## config.mk

```make
export PLATFORM = ihp-sg13g2
export DESIGN_NAME = spi_slave_ctrl
export DESIGN_NICKNAME = d
export VERILOG_FILES = /design/src/rtl/spi_slave_ctrl.sv
export SDC_FILE = /design/constraint.sdc
export NUM_CORES = 1
export LEC_CHECK = 0
export BUFFER_PORTS_ARGS = -buffer_cell sg13g2_buf_2
export CAP_MARGIN = 10
export CORE_MARGIN = 20
export CORE_UTILIZATION = 60
export DETAILED_ROUTE_END_ITERATION = 6
export PLACE_DENSITY_LB_ADDON = 0.12
export SYNTH_ARGS = -nofsm -noshare
export SYNTH_HDL_FRONTEND = slang
export SYNTH_SLANG_ARGS = --single-unit
```

## constraint.sdc

```tcl
create_clock -name clk -period 1.73 [get_ports clk]
set_clock_uncertainty 0.05 [all_clocks]
set_input_delay 0.0865 -clock clk [delete_from_list [all_inputs] [get_ports clk]]
set_output_delay 0.0865 -clock clk [all_outputs]
set_load 0.02 [all_outputs]
```

## src/rtl/spi_slave_ctrl.sv

```systemverilog
// SPI slave front end: deserialises MOSI frames into RAM command words and shifts RAM read data out on MISO.
// rx_valid rises on the 12th edge after SS_n is sampled low; no backpressure, SS_n high aborts any frame.
module spi_slave_ctrl #(
    parameter int MEM_WIDTH = 8,
    parameter int RX_WIDTH  = 10
) (
    input  logic                 clk,
    input  logic                 rst_n,
    input  logic                 SS_n,
    input  logic                 MOSI,
    output logic                 MISO,
    output logic [RX_WIDTH-1:0]  rx_data,
    output logic                 rx_valid,
    input  logic [MEM_WIDTH-1:0] tx_data,
    input  logic                 tx_valid
);

    localparam int BIT_W = $clog2(RX_WIDTH + 1);
    localparam int TX_W  = $clog2(MEM_WIDTH);

    localparam logic [BIT_W-1:0] RX_BITS  = BIT_W'(RX_WIDTH);
    localparam logic [BIT_W-1:0] LAST_BIT = BIT_W'(RX_WIDTH - 1);

    typedef enum logic [2:0] {
        IDLE,
        CHK_CMD,
        WRITE,
        READ_ADD,
        READ_DATA
    } state_t;

    state_t state;
    state_t state_nxt;

    logic [RX_WIDTH-2:0]  rx_shift;
    logic [BIT_W-1:0]     bit_cnt;
    logic                 rd_addr_received;
    logic [MEM_WIDTH-2:0] tx_shift;
    logic [TX_W-1:0]      tx_cnt;
    logic                 tx_active;
    logic                 tx_done;

    always_ff @(posedge clk or negedge rst_n) begin
        if (!rst_n) begin
            state <= IDLE;
        end else begin
            state <= state_nxt;
        end
    end

    always_comb begin
        state_nxt = state;
        case (state)
            IDLE: begin
                if (!SS_n) begin
                    state_nxt = CHK_CMD;
                end
            end
            CHK_CMD: begin
                if (SS_n) begin
                    state_nxt = IDLE;
                end else if (!MOSI) begin
                    state_nxt = WRITE;
                end else if (rd_addr_received) begin
                    state_nxt = READ_DATA;
                end else begin
                    state_nxt = READ_ADD;
                end
            end
            WRITE, READ_ADD, READ_DATA: begin
                if (SS_n) begin
                    state_nxt = IDLE;
                end
            end
            default: state_nxt = IDLE;
        endcase
    end

    always_ff @(posedge clk or negedge rst_n) begin
        if (!rst_n) begin
            MISO             <= 1'b0;
            rx_data          <= '0;
            rx_valid         <= 1'b0;
            rx_shift         <= '0;
            bit_cnt          <= '0;
            rd_addr_received <= 1'b0;
            tx_shift         <= '0;
            tx_cnt           <= '0;
            tx_active        <= 1'b0;
            tx_done          <= 1'b0;
        end else begin
            rx_valid <= 1'b0;
            // SS_n high wins over everything, including the 10th-bit strobe
            if (state == IDLE || SS_n) begin
                MISO      <= 1'b0;
                rx_shift  <= '0;
                bit_cnt   <= '0;
                tx_cnt    <= '0;
                tx_active <= 1'b0;
                tx_done   <= 1'b0;
            end else if (state != CHK_CMD) begin
                if (bit_cnt != RX_BITS) begin
                    rx_shift <= {rx_shift[RX_WIDTH-3:0], MOSI};
                    bit_cnt  <= bit_cnt + BIT_W'(1);
                    if (bit_cnt == LAST_BIT) begin
                        rx_data  <= {rx_shift, MOSI};
                        rx_valid <= 1'b1;
                        if (state == READ_ADD) begin
                            rd_addr_received <= 1'b1;
                        end
                    end
                end else if (state == READ_DATA) begin
                    // Read response: capture, shift MSB-first, then park MISO low until SS_n rises
                    if (tx_active) begin
                        if (tx_cnt != '0) begin
                            MISO     <= tx_shift[MEM_WIDTH-2];
                            tx_shift <= {tx_shift[MEM_WIDTH-3:0], 1'b0};
                            tx_cnt   <= tx_cnt - TX_W'(1);
                        end else begin
                            MISO             <= 1'b0;
                            rd_addr_received <= 1'b0;
                            tx_active        <= 1'b0;
                            tx_done          <= 1'b1;
                        end
                    end else if (!tx_done && tx_valid) begin
                        MISO      <= tx_data[MEM_WIDTH-1];
                        tx_shift  <= tx_data[MEM_WIDTH-2:0];
                        tx_cnt    <= TX_W'(MEM_WIDTH - 1);
                        tx_active <= 1'b1;
                    end
                end
            end
        end
    end

endmodule

```

# Word-level counts from Yosys, hierarchy flattened
# Index checks and enable logic that the tools add are counted.
# classes
bitwise_logic	2
n_mux	52
reduce_logical	23
n_addsub	2
n_eq_ne	16
# ops
cell	n
two-way mux 3 bit	12
two-way mux 1 bit	30
two-way mux 9 bit	3
two-way mux 7 bit	3
nonzero test 2 bit	7
two-way mux 4 bit	3
!= test 2 bit (second input constant)	5
AND reduction 5 bit	2
case mux 3 bit (3 select lines)	1
AND reduction 4 bit	2
AND reduction 7 bit	1
equality test 3 x 2 -> 1 bit (second input constant)	2
!= test 2 x 1 -> 1 bit (second input constant)	3
!= test 3 x 1 -> 1 bit (second input constant)	2
AND reduction 6 bit	1
nonzero test 3 bit	2
adder 4 x 1 -> 4 bit (second input constant)	1
equality test 4 bit (second input constant)	1
!= test 4 bit (second input constant)	1
AND reduction 2 bit	2
equality test 3 x 1 -> 1 bit (second input constant)	1
equality test 3 bit (second input constant)	1
logical NOT 3 bit	1
AND reduction 3 bit	1
other kinds (6)	7
# word_totals
register_bits	41
inputBits	13
out_inout_bits	12
word_cells	106

# Depth between registers and ports, before layout
# Gate-level depths: netlist (run 1).
# depth
depth_word	8
ltp_mapped	5
mapped_depth_nobuf	4

# Least setup slack after synthesis (run 1)
# OpenSTA, ideal clock, no wires.
# synth_timing
path_type	register to register
startpoint	register state[2]
endpoint	register tx_shift[1]
required_time_ps	1558
stages_incl_launch_ff	5
n_path_buf	0
period_less_slack_ps	1101
arrival_ps	929
setup_time_ps	122
setup_slack_ps	629
cell_sequence	dfrbpq_1 nor2b_1 nand4_1 nor3_2 mux2_1
# synth_between
elab_chain_len	4
elab_cells_between_ends	6
classes_between	eq/ne: 2; bitwise: 1; reduce/logical: 3
# synth_lines
item	line_no	rtl
from (decl)	32	state_t state;
from (signal assigned)	47	state <= state_nxt;
logical NOT 3 bit	94	if (state == IDLE || SS_n) begin
logical OR 1 bit	94	
NOT 1 bit (no line)	-	
AND reduction 6 bit (no line) (*)	-	
to (signal assigned)	117	tx_shift <= {tx_shift[MEM_WIDTH-3:0], 1'b0};
to (signal assigned)	127	tx_shift <= tx_data[MEM_WIDTH-2:0];
to (decl)	38	logic [MEM_WIDTH-2:0] tx_shift;
# Mark *: on every way between the ends. The rest lies on a longest branch, timed or not.
# A chain may end at the register's enable or synchronous reset.

# Final worst setup path (run 1)
# layout_timing
startpoint	register state[2]
endpoint	register rx_shift[0]
# layout_between
elab_chain_len	4
elab_cells_between_ends	7
classes_between	eq/ne: 1; mux: 1; reduce/logical: 5
# layout_lines
item	line_no	rtl
logical NOT 3 bit	94	
logical OR 1 bit	94	
nonzero test 2 bit (no line)	-	
AND reduction 2 bit (no line)	-	
to (signal assigned)	103	rx_shift <= {rx_shift[RX_WIDTH-3:0], MOSI};
to (decl)	35	logic [RX_WIDTH-2:0] rx_shift;
# Parallel ways exist; a longest one is shown, timed or not.

==> results of run 1 <==
==> cell type report <==
cell class	count	share of cell area [%]
clock buffer	9	3.324
inverter	18	2.493
multi-input combinational	117	33.70
clock inverter	7	0.9695
timing repair buffer	38	8.403
sequential	41	51.11
==> cells in the mapped netlist (all sizes together) <==
| cell type | instances |
|---|---|
| a22oi | 2 |
| nand3 | 3 |
| nor2 | 7 |
| nor3 | 6 |
| inv | 18 |
| dfrbpq | 41 |
| nand4 | 1 |
| nand2b | 5 |
| or4 | 3 |
| nor4 | 4 |
| nand3b | 1 |
| a221oi | 3 |
| o21ai | 19 |
| nor2b | 5 |
| and2 | 5 |
| nand2 | 15 |
| or3 | 1 |
| a21oi | 9 |
| and3 | 2 |
| buf | 8 |
| or2 | 3 |
| mux2 | 23 |
==> power by group through the flow <==
| stage | registers, mW | logic, mW | clock network, mW |
|---|---|---|---|
| 2_1_floorplan | 1.32 | 0.0566 | 0 |
| 3_3_place_gp | 1.32 | 0.0921 | 0 |
| 3_5_place_dp | 1.32 | 0.0935 | 0 |
| 4_1_cts | 1.31 | 0.0964 | 0.426 |
| 5_1_grt | 1.31 | 0.109 | 0.464 |
| 6_report | 1.31 | 0.0971 | 0.413 |
==> through the flow <==
step	cells	cell area, um^2	utilization, %	worst slack (ns)
after CTS	230	3930	72.15	0.3431
after floorplan	184	3509	-	0.6290
final	230	3930	72.15	0.3343
after global routing	230	3930	72.15	0.1805
after global placement	213	3745	68.75	0.4015
after detailed placement	213	3745	68.75	0.3677
==> routing by layer <==
layer / GRT usage [%] / vias up / wire length (um)
Metal1: - / 748 / -
Metal2: 13.97 / 621 / 2659
Metal3: 9.780 / 34 / 2524
Metal4: 0 / 0 / 108
Metal5: 0 / - / 0
==> logic make-up (layout without fill, tap and decap cells) <==
group	count (synthesis)	count (layout)	share of synthesized area, %
compound gates	33	33	9.253
buf+inv	26	72	5.016
simple gates	61	61	16.60
mux	23	23	11.89
flops	41	41	57.24
==> final timing paths <==
check / start / to / slack (ns) / depth (start not counted)
min in group asynchronous: rst_n / bit_cnt[0] / 0.05 / 1
setup reg to reg: state[2] / rx_shift[0] / 0.33 / 6
hold reg to reg: rx_shift[5] / rx_shift[6] / 0.25 / 2
hold / removal: MOSI / rx_shift[0] / 0.02 / 3
setup / recovery: state[2] / rx_shift[0] / 0.33 / 6
max in group asynchronous: rst_n / tx_shift[0] / 1.09 / 3
==> sequential cells by signal (all words and copies together) (netlist names) <==
name              flops
tx_done               1
state                 3
bit_cnt               4
tx_shift              7
rx_data              10
rx_shift              9
rx_valid              1
tx_cnt                3
MISO                  1
tx_active             1
rd_addr_received      1
==> repair_timing <==
item	4_1_cts	5_1_grt
endpoints found under the hold margin	1	0
setup endpoints to repair	0	0
hold buffers	1	0
==> worst max-delay path: cells and delay by family, from the launching register on <==
family / cells / cell delay, ns
AND/OR/NAND/NOR: 2 / 0.20
flip-flops: 1 / 0.26
buffers and inverters: 2 / 0.35
AO/OA/AOI/OAI: 2 / 0.41
==> impl_metrics.env, run 1 <==
export IMPL_syn_inst=184
export IMPL_detail_route_antenna_nets=0
export IMPL_via_per_inst=6.100
export IMPL_syn_area_um2=3509
export IMPL_hold_path_class="primary input to register"
export IMPL_drv_cap=0
export IMPL_drcViolationCount=0
export IMPL_core_area_um2=5447
export IMPL_grt_pass1_wl_um=8791
export IMPL_insertion_delay_ns=0.22
export IMPL_dr_pass1_iters=4
export IMPL_port_buffers=24
export IMPL_p_per_area_nw_per_um2=462.4
export IMPL_ys_seq_area_share_pct=57.24
export IMPL_slew_headroom_pct=84.89
export IMPL_fin_crit_sh_pct=80.67
export IMPL_fill_cells=235
export IMPL_wl_per_cell_um=23.01
export IMPL_setup_viol=0
export IMPL_cp_end_kind="register"
export IMPL_grt_pass1_vias=1496
export IMPL_p_sw_mw=0.2843
export IMPL_cp_max_fo=8
export IMPL_cts_buffers=9
export IMPL_ys_types=29
export IMPL_cp_data_required_time_ns=1.78
export IMPL_worstPathArrival_ns=1.45
export IMPL_synth_top_area_share_pct=57.24
export IMPL_areaGrowthSynthToFinish_pct=12.00
export IMPL_drt_iter0_drc=59
export IMPL_grt_max_degree=9
export IMPL_fin_crit_ns=1.396
export IMPL_layout_commonest_cell="dfrbpq_1"
export IMPL_p_leak_nw=117.6
export IMPL_final_seq_area_um2=2009
export IMPL_fanout_violations=0
export IMPL_rows=19
export IMPL_cp_slowest_stage_delay_ns=0.32
export IMPL_ios=25
export IMPL_swShare_pct=15.65
export IMPL_setup_tns_ns=0
export IMPL_gp_congestion=0.5291
export IMPL_die_area_um2=13570
export IMPL_taps=0
export IMPL_start_kind="register"
export IMPL_seqPwrFrac_pct=71.9
export IMPL_cts_root_buf="buf_4"
export IMPL_multi_input_area_um2=1325
export IMPL_wirelength_um=5292
export IMPL_hold_slack_ns=0.02253
export IMPL_fmax_ghz=0.7165
export IMPL_crit_type="register to register"
export IMPL_htree_num_levels=3
export IMPL_final_cell_mix="41 x dfrbpq_1, 25 x inv_1, 25 x buf_2"
export IMPL_run_status="completed"
export IMPL_ys_ff_latch=41
export IMPL_pwr_share_comb_pct=5.3
export IMPL_ys_warnings_count=1
export IMPL_start_util_pct=64.42
export IMPL_overflow=0
export IMPL_hpwl_um=3976
export IMPL_clk_pin_slew_worst_paths_ns=0.04
export IMPL_cts_post_setup_buffers_inserted=0
export IMPL_grt_util_all_layers_pct=5.816
export IMPL_internal_power_mw=1.533
export IMPL_die_h_um=116.5
export IMPL_nets=238
export IMPL_final_layout_size_suffix_gt1_share_pct=17.39
export IMPL_post_synth_top_area_cell="dfrbpq_1"
export IMPL_synth_nets=197
export IMPL_synth_area_top_cells="dfrbpq_1 57%, mux2_1 12%, o21ai_1 4.9%, nand2_1 3.1%, inv_1 2.8%"
export IMPL_dieWidth_um=116.5
export IMPL_cts_tree="built"
export IMPL_rsz0062_at_grt="no"
export IMPL_antenna_found_initial=0
export IMPL_clockBufferDepth=2
export IMPL_path_cells="nor2_2 -> buf_1 -> and2_1 -> o21ai_1 -> buf_1 -> o21ai_1"
export IMPL_p_clk_share_pct=22.7
export IMPL_avgSynthCellArea_um2=19.07
export IMPL_slowest_stage="o21ai_1"
export IMPL_diodes=0
export IMPL_worstMarginPinSlew_ns=0.3788
export IMPL_vias=1403
export IMPL_clock_sinks=41
export IMPL_hold_viol=0
export IMPL_ir_worst_vdd_mv=2.848
export IMPL_power_mw=1.817
export IMPL_cts_resized=0
export IMPL_final_max_slew_viol_count=0
No activity file was read; power rests on OpenSTA's default activity.
==> run 2: changes to the inputs <==
--- a/config.mk
+++ b/config.mk
@@ -5,10 +5,11 @@
 export SDC_FILE = /design/constraint.sdc
 export NUM_CORES = 1
 export LEC_CHECK = 0
+export ABC_AREA = 1
 export BUFFER_PORTS_ARGS = -buffer_cell sg13g2_buf_2
 export CAP_MARGIN = 10
 export CORE_MARGIN = 20
-export CORE_UTILIZATION = 60
+export CORE_UTILIZATION = 57
 export DETAILED_ROUTE_END_ITERATION = 6
 export PLACE_DENSITY_LB_ADDON = 0.12
 export SYNTH_ARGS = -nofsm -noshare
==> constraint.sdc (replaced) <==
create_clock -name clk -period 1.34 [get_ports clk]
set_clock_uncertainty 0.05 [all_clocks]
set_input_delay 0.067 -clock clk [delete_from_list [all_inputs] [get_ports clk]]
set_output_delay 0.067 -clock clk [all_outputs]
set_load 0.02 [all_outputs]
==> impl_metrics.env, run 2 <==
export IMPL_reg2regPathDepth=8
export IMPL_fin_crit_ns=1.207
export IMPL_post_synth_top_area_cell="dfrbpq_1"
export IMPL_dieWidth_um=120.4
export IMPL_final_max_slew_viol_count=0
export IMPL_placedCellCount=282
export IMPL_p_leak_nw=133.6
export IMPL_setup_viol=0
export IMPL_grt_pass1_wl_um=9050
export IMPL_ys_seq_area_share_pct=54.45
export IMPL_wirelength_um=5468
export IMPL_core_area_um2=6060
export IMPL_overflow=0
export IMPL_vias=1652
export IMPL_r2r_end="rx_data[9]"
export IMPL_ys_flop_type="dfrbpq_1"
export IMPL_gp_congestion=0.5019
export IMPL_synth_common_cells="79 x nand2_1, 43 x o21ai_1, 41 x dfrbpq_1"
export IMPL_slew_headroom_pct=90.34
export IMPL_grt_pass1_vias=1603
export IMPL_hold_path_class="primary input to asynchronous set/reset pin"
export IMPL_cts_post_setup_buffers_inserted=0
export IMPL_synth_area_top_cells="dfrbpq_1 54%, nand2_1 16%, o21ai_1 11%, inv_1 3.4%, nand3_1 2.7%"
export IMPL_start_kind="primary input"
export IMPL_die_h_um=120.4
export IMPL_reg_top3="rx_data x10, rx_shift x9, tx_shift x7"
export IMPL_stdcell_count=301
export IMPL_p_per_area_nw_per_um2=643.1
export IMPL_fanout_violations=0
export IMPL_crit_type="primary input to register"
export IMPL_diodes=0
export IMPL_rr_startpoint="state[0]"
export IMPL_synth_most_common_cell="nand2_1"
export IMPL_layout_commonest_cell="nand2_1"
export IMPL_start_util_pct=60.87
export IMPL_drv_cap=0
export IMPL_port_buffers=24
export IMPL_grt_max_degree=9
export IMPL_drcViolationCount=0
export IMPL_synth_nets=258
export IMPL_fmax_ghz=0.8284
export IMPL_cts_buffers=9
export IMPL_cp_max_fo=6
export IMPL_ys_warnings_count=1
export IMPL_die_area_um2=14510
export IMPL_insertion_delay_ns=0.22
export IMPL_antenna_found_initial=0
export IMPL_ys_ff_latch=41
export IMPL_fin_crit_sh_pct=90.08
export IMPL_largest_reg_flops=10
export IMPL_ios=25
export IMPL_drt_iter0_drc=56
export IMPL_detail_route_antenna_nets=0
export IMPL_clk_pin_slew_worst_paths_ns=0.04
export IMPL_avgSynthCellArea_um2=15.06
export IMPL_final_cell_mix="78 x nand2_1, 43 x o21ai_1, 41 x dfrbpq_1"
export IMPL_clock_sinks=41
export IMPL_htree_num_levels=3
export IMPL_hold_viol=0
export IMPL_clockBufferDepth=2
export IMPL_hpwl_um=4146
export IMPL_areaGrowthSynthToFinish_pct=13.58
export IMPL_wl_per_cell_um=18.17
export IMPL_top_register="rx_data"
export IMPL_rsz0062_at_grt="no"
export IMPL_nets=309
export IMPL_syn_area_um2=3689
export IMPL_worstMarginPinSlew_ns=0.2423
export IMPL_setup_tns_ns=0
export IMPL_final_layout_size_suffix_gt1_share_pct=16.61
export IMPL_grt_util_all_layers_pct=5.587
export IMPL_cp_end_kind="register"
export IMPL_crit_path_end="rx_data[9]"
export IMPL_syn_inst=245
export IMPL_cp_data_required_time_ns=1.38
export IMPL_cts_root_buf="buf_4"
export IMPL_ir_worst_vdd_mv=6.691
export IMPL_dr_pass1_iters=5
export IMPL_worstPathArrival_ns=1.25
export IMPL_power_mw=2.694
export IMPL_run_status="completed"
export IMPL_rows=20
export IMPL_ys_types=22
export IMPL_taps=0
export IMPL_via_per_inst=5.488
export IMPL_reg2reg_setup_slack_ns=0.15
export IMPL_synth_top_area_share_pct=54.45
export IMPL_cts_tree="built"
export IMPL_critPathLaunch="SS_n"
## run 2: worst min-delay path by stage
stage                from           to  slack [ns]  cells after the start
6_report            rst_n  tx_shift[4]        0.03                      1
5_1_grt             rst_n  tx_shift[4]        0.03                      1
4_1_cts             rst_n  tx_shift[4]        0.03                      1
3_5_place_dp         SS_n     state[1]        0.21                      2
3_3_place_gp   tx_data[0]  tx_shift[0]        0.19                      3
2_1_floorplan        SS_n     state[1]         0.1                      1
## run 2: logic make-up (layout without fill, tap and decap cells)
group           Yosys count  count (layout)  synth area share [%]
compound gates           49              49                 12.15
xor+xnor                  1               1                0.3935
buf+inv                  34              90                 7.034
flops                    41              41                 54.45
simple gates            120             120                 25.97
## run 2: what timing repair did
item	4_1_cts	5_1_grt
hold buffers	3	0
endpoints found under the setup margin	0	4
endpoints found under the hold margin	3	0
resized for setup	0	2
## run 2: layout make-up
class | instances | area (um^2)
repair buffers | 48 | 437.3
flip-flops and latches | 41 | 2009
fillers | 313 | 1871
inverters | 26 | 150.6
clock buffers | 9 | 130.6
multi-input cells | 170 | 1424
clock inverters | 7 | 38.10
## run 2: power by group
group,internal (mW),switching (mW)
clock,0.262,0.273
combinational,0.128,0.229
sequential,1.75,0.0544
## run 2: stage by stage
| step | setup slack [ns] | hold WS, ns | cell area (um^2) | util, % |
|---|---|---|---|---|
| after global routing | 0.01918 | 0.02561 | 4189 | 69.13 |
| final | 0.1329 | 0.02853 | 4189 | 69.13 |
| after floorplan | 0.3170 | 0.09845 | 3689 | - |
| after global placement | 0.2013 | 0.1942 | 3959 | 65.33 |
| after detailed placement | 0.08189 | 0.2051 | 3966 | 65.45 |
| after CTS | 0.04783 | 0.02699 | 4184 | 69.04 |
## run 2: critical path, stage by stage
cell,delay (ns)
dlygate4sd3_1,0.36
buf_2,0.10
inv_1,0.10
nand3_1,0.13
inv_1,0.05
nand2_1,0.15
buf_4,0.14
buf_1,0.08
o21ai_1,0.07
## run 2: metal layers
layer,global-route usage (%),wire length [um]
Metal2,13.24,2703
Metal3,9.543,2634
Metal4,0,121
Metal5,0,9
==> run 3: changes to the inputs <==
--- a/config.mk
+++ b/config.mk
@@ -11,7 +11,7 @@
 export CORE_MARGIN = 20
 export CORE_UTILIZATION = 57
 export DETAILED_ROUTE_END_ITERATION = 6
-export PLACE_DENSITY_LB_ADDON = 0.12
+export PLACE_DENSITY = 0.82
 export SYNTH_ARGS = -nofsm -noshare
 export SYNTH_HDL_FRONTEND = slang
 export SYNTH_SLANG_ARGS = --single-unit
==> constraint.sdc (replaced) <==
create_clock -name clk -period 1.34 [get_ports clk]
set_clock_uncertainty 0.05 [all_clocks]
set_input_delay 0.134 -clock clk [delete_from_list [all_inputs] [get_ports clk]]
set_output_delay 0.134 -clock clk [all_outputs]
set_load 0.02 [all_outputs]
==> impl_metrics.env, run 3 (synthesis gave the netlist of run 2 again) <==
export IMPL_run_status="completed"
export IMPL_antenna_found_initial=0
export IMPL_detail_route_antenna_nets=0
export IMPL_fin_crit_ns=1.198
export IMPL_fill_cells=293
export IMPL_final_cell_mix="79 x nand2_1, 43 x o21ai_1, 41 x dfrbpq_1"
export IMPL_hold_path_class="primary input to register"
export IMPL_path_cells="inv_4 -> nand2_2 -> nor2_2 -> buf_1 -> nand2_2 -> nor2b_2 -> nand2_2 -> buf_1 -> o21ai_1"
export IMPL_fin_util_pct=68.53
export IMPL_cp_data_required_time_ns=1.39
export IMPL_wl_metal4_um=301
export IMPL_ios=25
export IMPL_setup_viol=0
export IMPL_postLayoutSetupSlackWorst_ns=0.1423
export IMPL_taps=0
export IMPL_clk_pin_slew_worst_paths_ns=0.05
export IMPL_clock_sinks=41
export IMPL_drv_cap=0
export IMPL_die_area_um2=14510
export IMPL_via_per_inst=5.527
export IMPL_wl_per_cell_um=18.26
export IMPL_hpwl_um=4225
export IMPL_fmax_ghz=0.8349
export IMPL_final_layout_size_suffix_gt1_share_pct=16.67
export IMPL_cts_buffers=9
export IMPL_grt_pass1_wl_um=9122
export IMPL_route_metal3_wl_um=2519
export IMPL_drt_metal2_wl_um=2657
export IMPL_nets=308
export IMPL_vias=1658
export IMPL_p_per_area_nw_per_um2=651.9
export IMPL_setup_tns_ns=0
export IMPL_diodes=0
export IMPL_htree_num_levels=3
export IMPL_clockBufferDepth=2
export IMPL_placed_area_um2=3961
export IMPL_cts_tree="built"
export IMPL_cp_slowest_stage_delay_ns=0.24
export IMPL_grt_pass1_vias=1627
export IMPL_cts_resized=0
export IMPL_final_max_slew_viol_count=0
export IMPL_top_register="rx_data"
export IMPL_rows=20
export IMPL_die_h_um=120.4
export IMPL_drcViolationCount=0
export IMPL_start_kind="register"
export IMPL_rsz0062_at_grt="no"
export IMPL_fin_crit_sh_pct=89.38
export IMPL_start_util_pct=60.87
export IMPL_layout_commonest_cell="nand2_1"
export IMPL_core_area_um2=6060
export IMPL_drt_iter0_drc=90
export IMPL_cts_root_buf="buf_4"
export IMPL_cp_end_kind="register"
export IMPL_ir_worst_vdd_mv=13.22
export IMPL_dieWidth_um=120.4
export IMPL_finalInstanceArea_um2=4153
export IMPL_port_buffers=24
export IMPL_cp_max_fo=8
export IMPL_hold_viol=0
export IMPL_areaGrowthSynthToFinish_pct=12.59
export IMPL_crit_type="register to register"
export IMPL_wirelength_um=5478
export IMPL_insertion_delay_ns=0.23
export IMPL_fanout_violations=0
export IMPL_gp_congestion=0.4913
export IMPL_slowest_stage="dfrbpq_1"
export IMPL_p_leak_nw=141.8
export IMPL_worstPathArrival_ns=1.25
export IMPL_cp_common_cell="nand2_2"
export IMPL_slew_headroom_pct=91.49
export IMPL_largest_reg_flops=10
export IMPL_grt_max_degree=9
export IMPL_grt_util_all_layers_pct=5.717
export IMPL_place_ws_ns=0.06561
export IMPL_reg_top3="rx_data x10, rx_shift x9, tx_shift x7"
export IMPL_worstMarginPinSlew_ns=0.2135
export IMPL_overflow=0
export IMPL_dr_pass1_iters=4
run 3: cell count changes in the layout (fill, tap and decap cells not counted):
cell           change
dlygate4sd3_1      -3
buf_1              +1
buf_2              +1
nand2_1            +1
nand2_2            -1
run 3: final timing paths:
path                        startpoint           to  slack (ns)  cells after the start
setup reg to reg            bit_cnt[2]  tx_shift[4]        0.14                      9
hold / removal              tx_data[0]  tx_shift[0]        0.04                      3
min in group asynchronous        rst_n  tx_shift[4]        0.11                      1
setup / recovery            bit_cnt[2]  tx_shift[4]        0.14                      9
max in group asynchronous        rst_n  rx_shift[1]        0.73                      3
hold reg to reg            rx_shift[8]  rx_shift[8]        0.24                      2
run 3: timing repair:
item,in CTS,in global routing
endpoints found under the setup margin,0,11
hold buffers,0,0
hold endpoints to repair,0,0
setup buffers,0,3
run 3: critical path, delay by kind of cell (launching register included):
family                 cells  cell delay (ns)
flip-flops                 1             0.24
AO/OA/AOI/OAI              1             0.10
AND/OR/NAND/NOR            5             0.39
buffers and inverters      3             0.29
run 3: stage by stage:
stage	std cells	hold slack (ns)	total power, mW
2_1_floorplan	245	0.1654	2.088
3_3_place_gp	281	0.2267	2.163
3_5_place_dp	281	0.2306	2.169
4_1_cts	297	0.02947	2.712
5_1_grt	300	0.01730	2.832
6_report	300	0.03712	2.707
run 3: final cells by class:
type                            instances  area [um^2]  share of cell area (%)
Clock inverter                          7        38.10                  0.9174
Inverter                               26        150.6                   3.626
Sequential cell                        41         2009                   48.36
Multi-Input combinational cell        170         1421                   34.21
Timing Repair Buffer                   47        404.6                   9.742
Clock buffer                            9        130.6                   3.145
run 3: where the power goes:
group / total [mW] / switching [mW] / internal (mW)
logic: 0.360 / 0.229 / 0.132
clock network: 0.545 / 0.283 / 0.262
registers: 1.80 / 0.0549 / 1.75
total: 2.71 / 0.566 / 2.14
run 3: layer usage:
| metal | vias to the layer above | part of all wire (%) | global-route usage [%] |
|---|---|---|---|
| Metal2 | 691 | 49 | 14.14 |
| Metal3 | 49 | 46 | 9.317 |
| Metal5 | - | 0 | 0 |
| Metal4 | 0 | 5.5 | 0 |
| Metal1 | 918 | - | - |
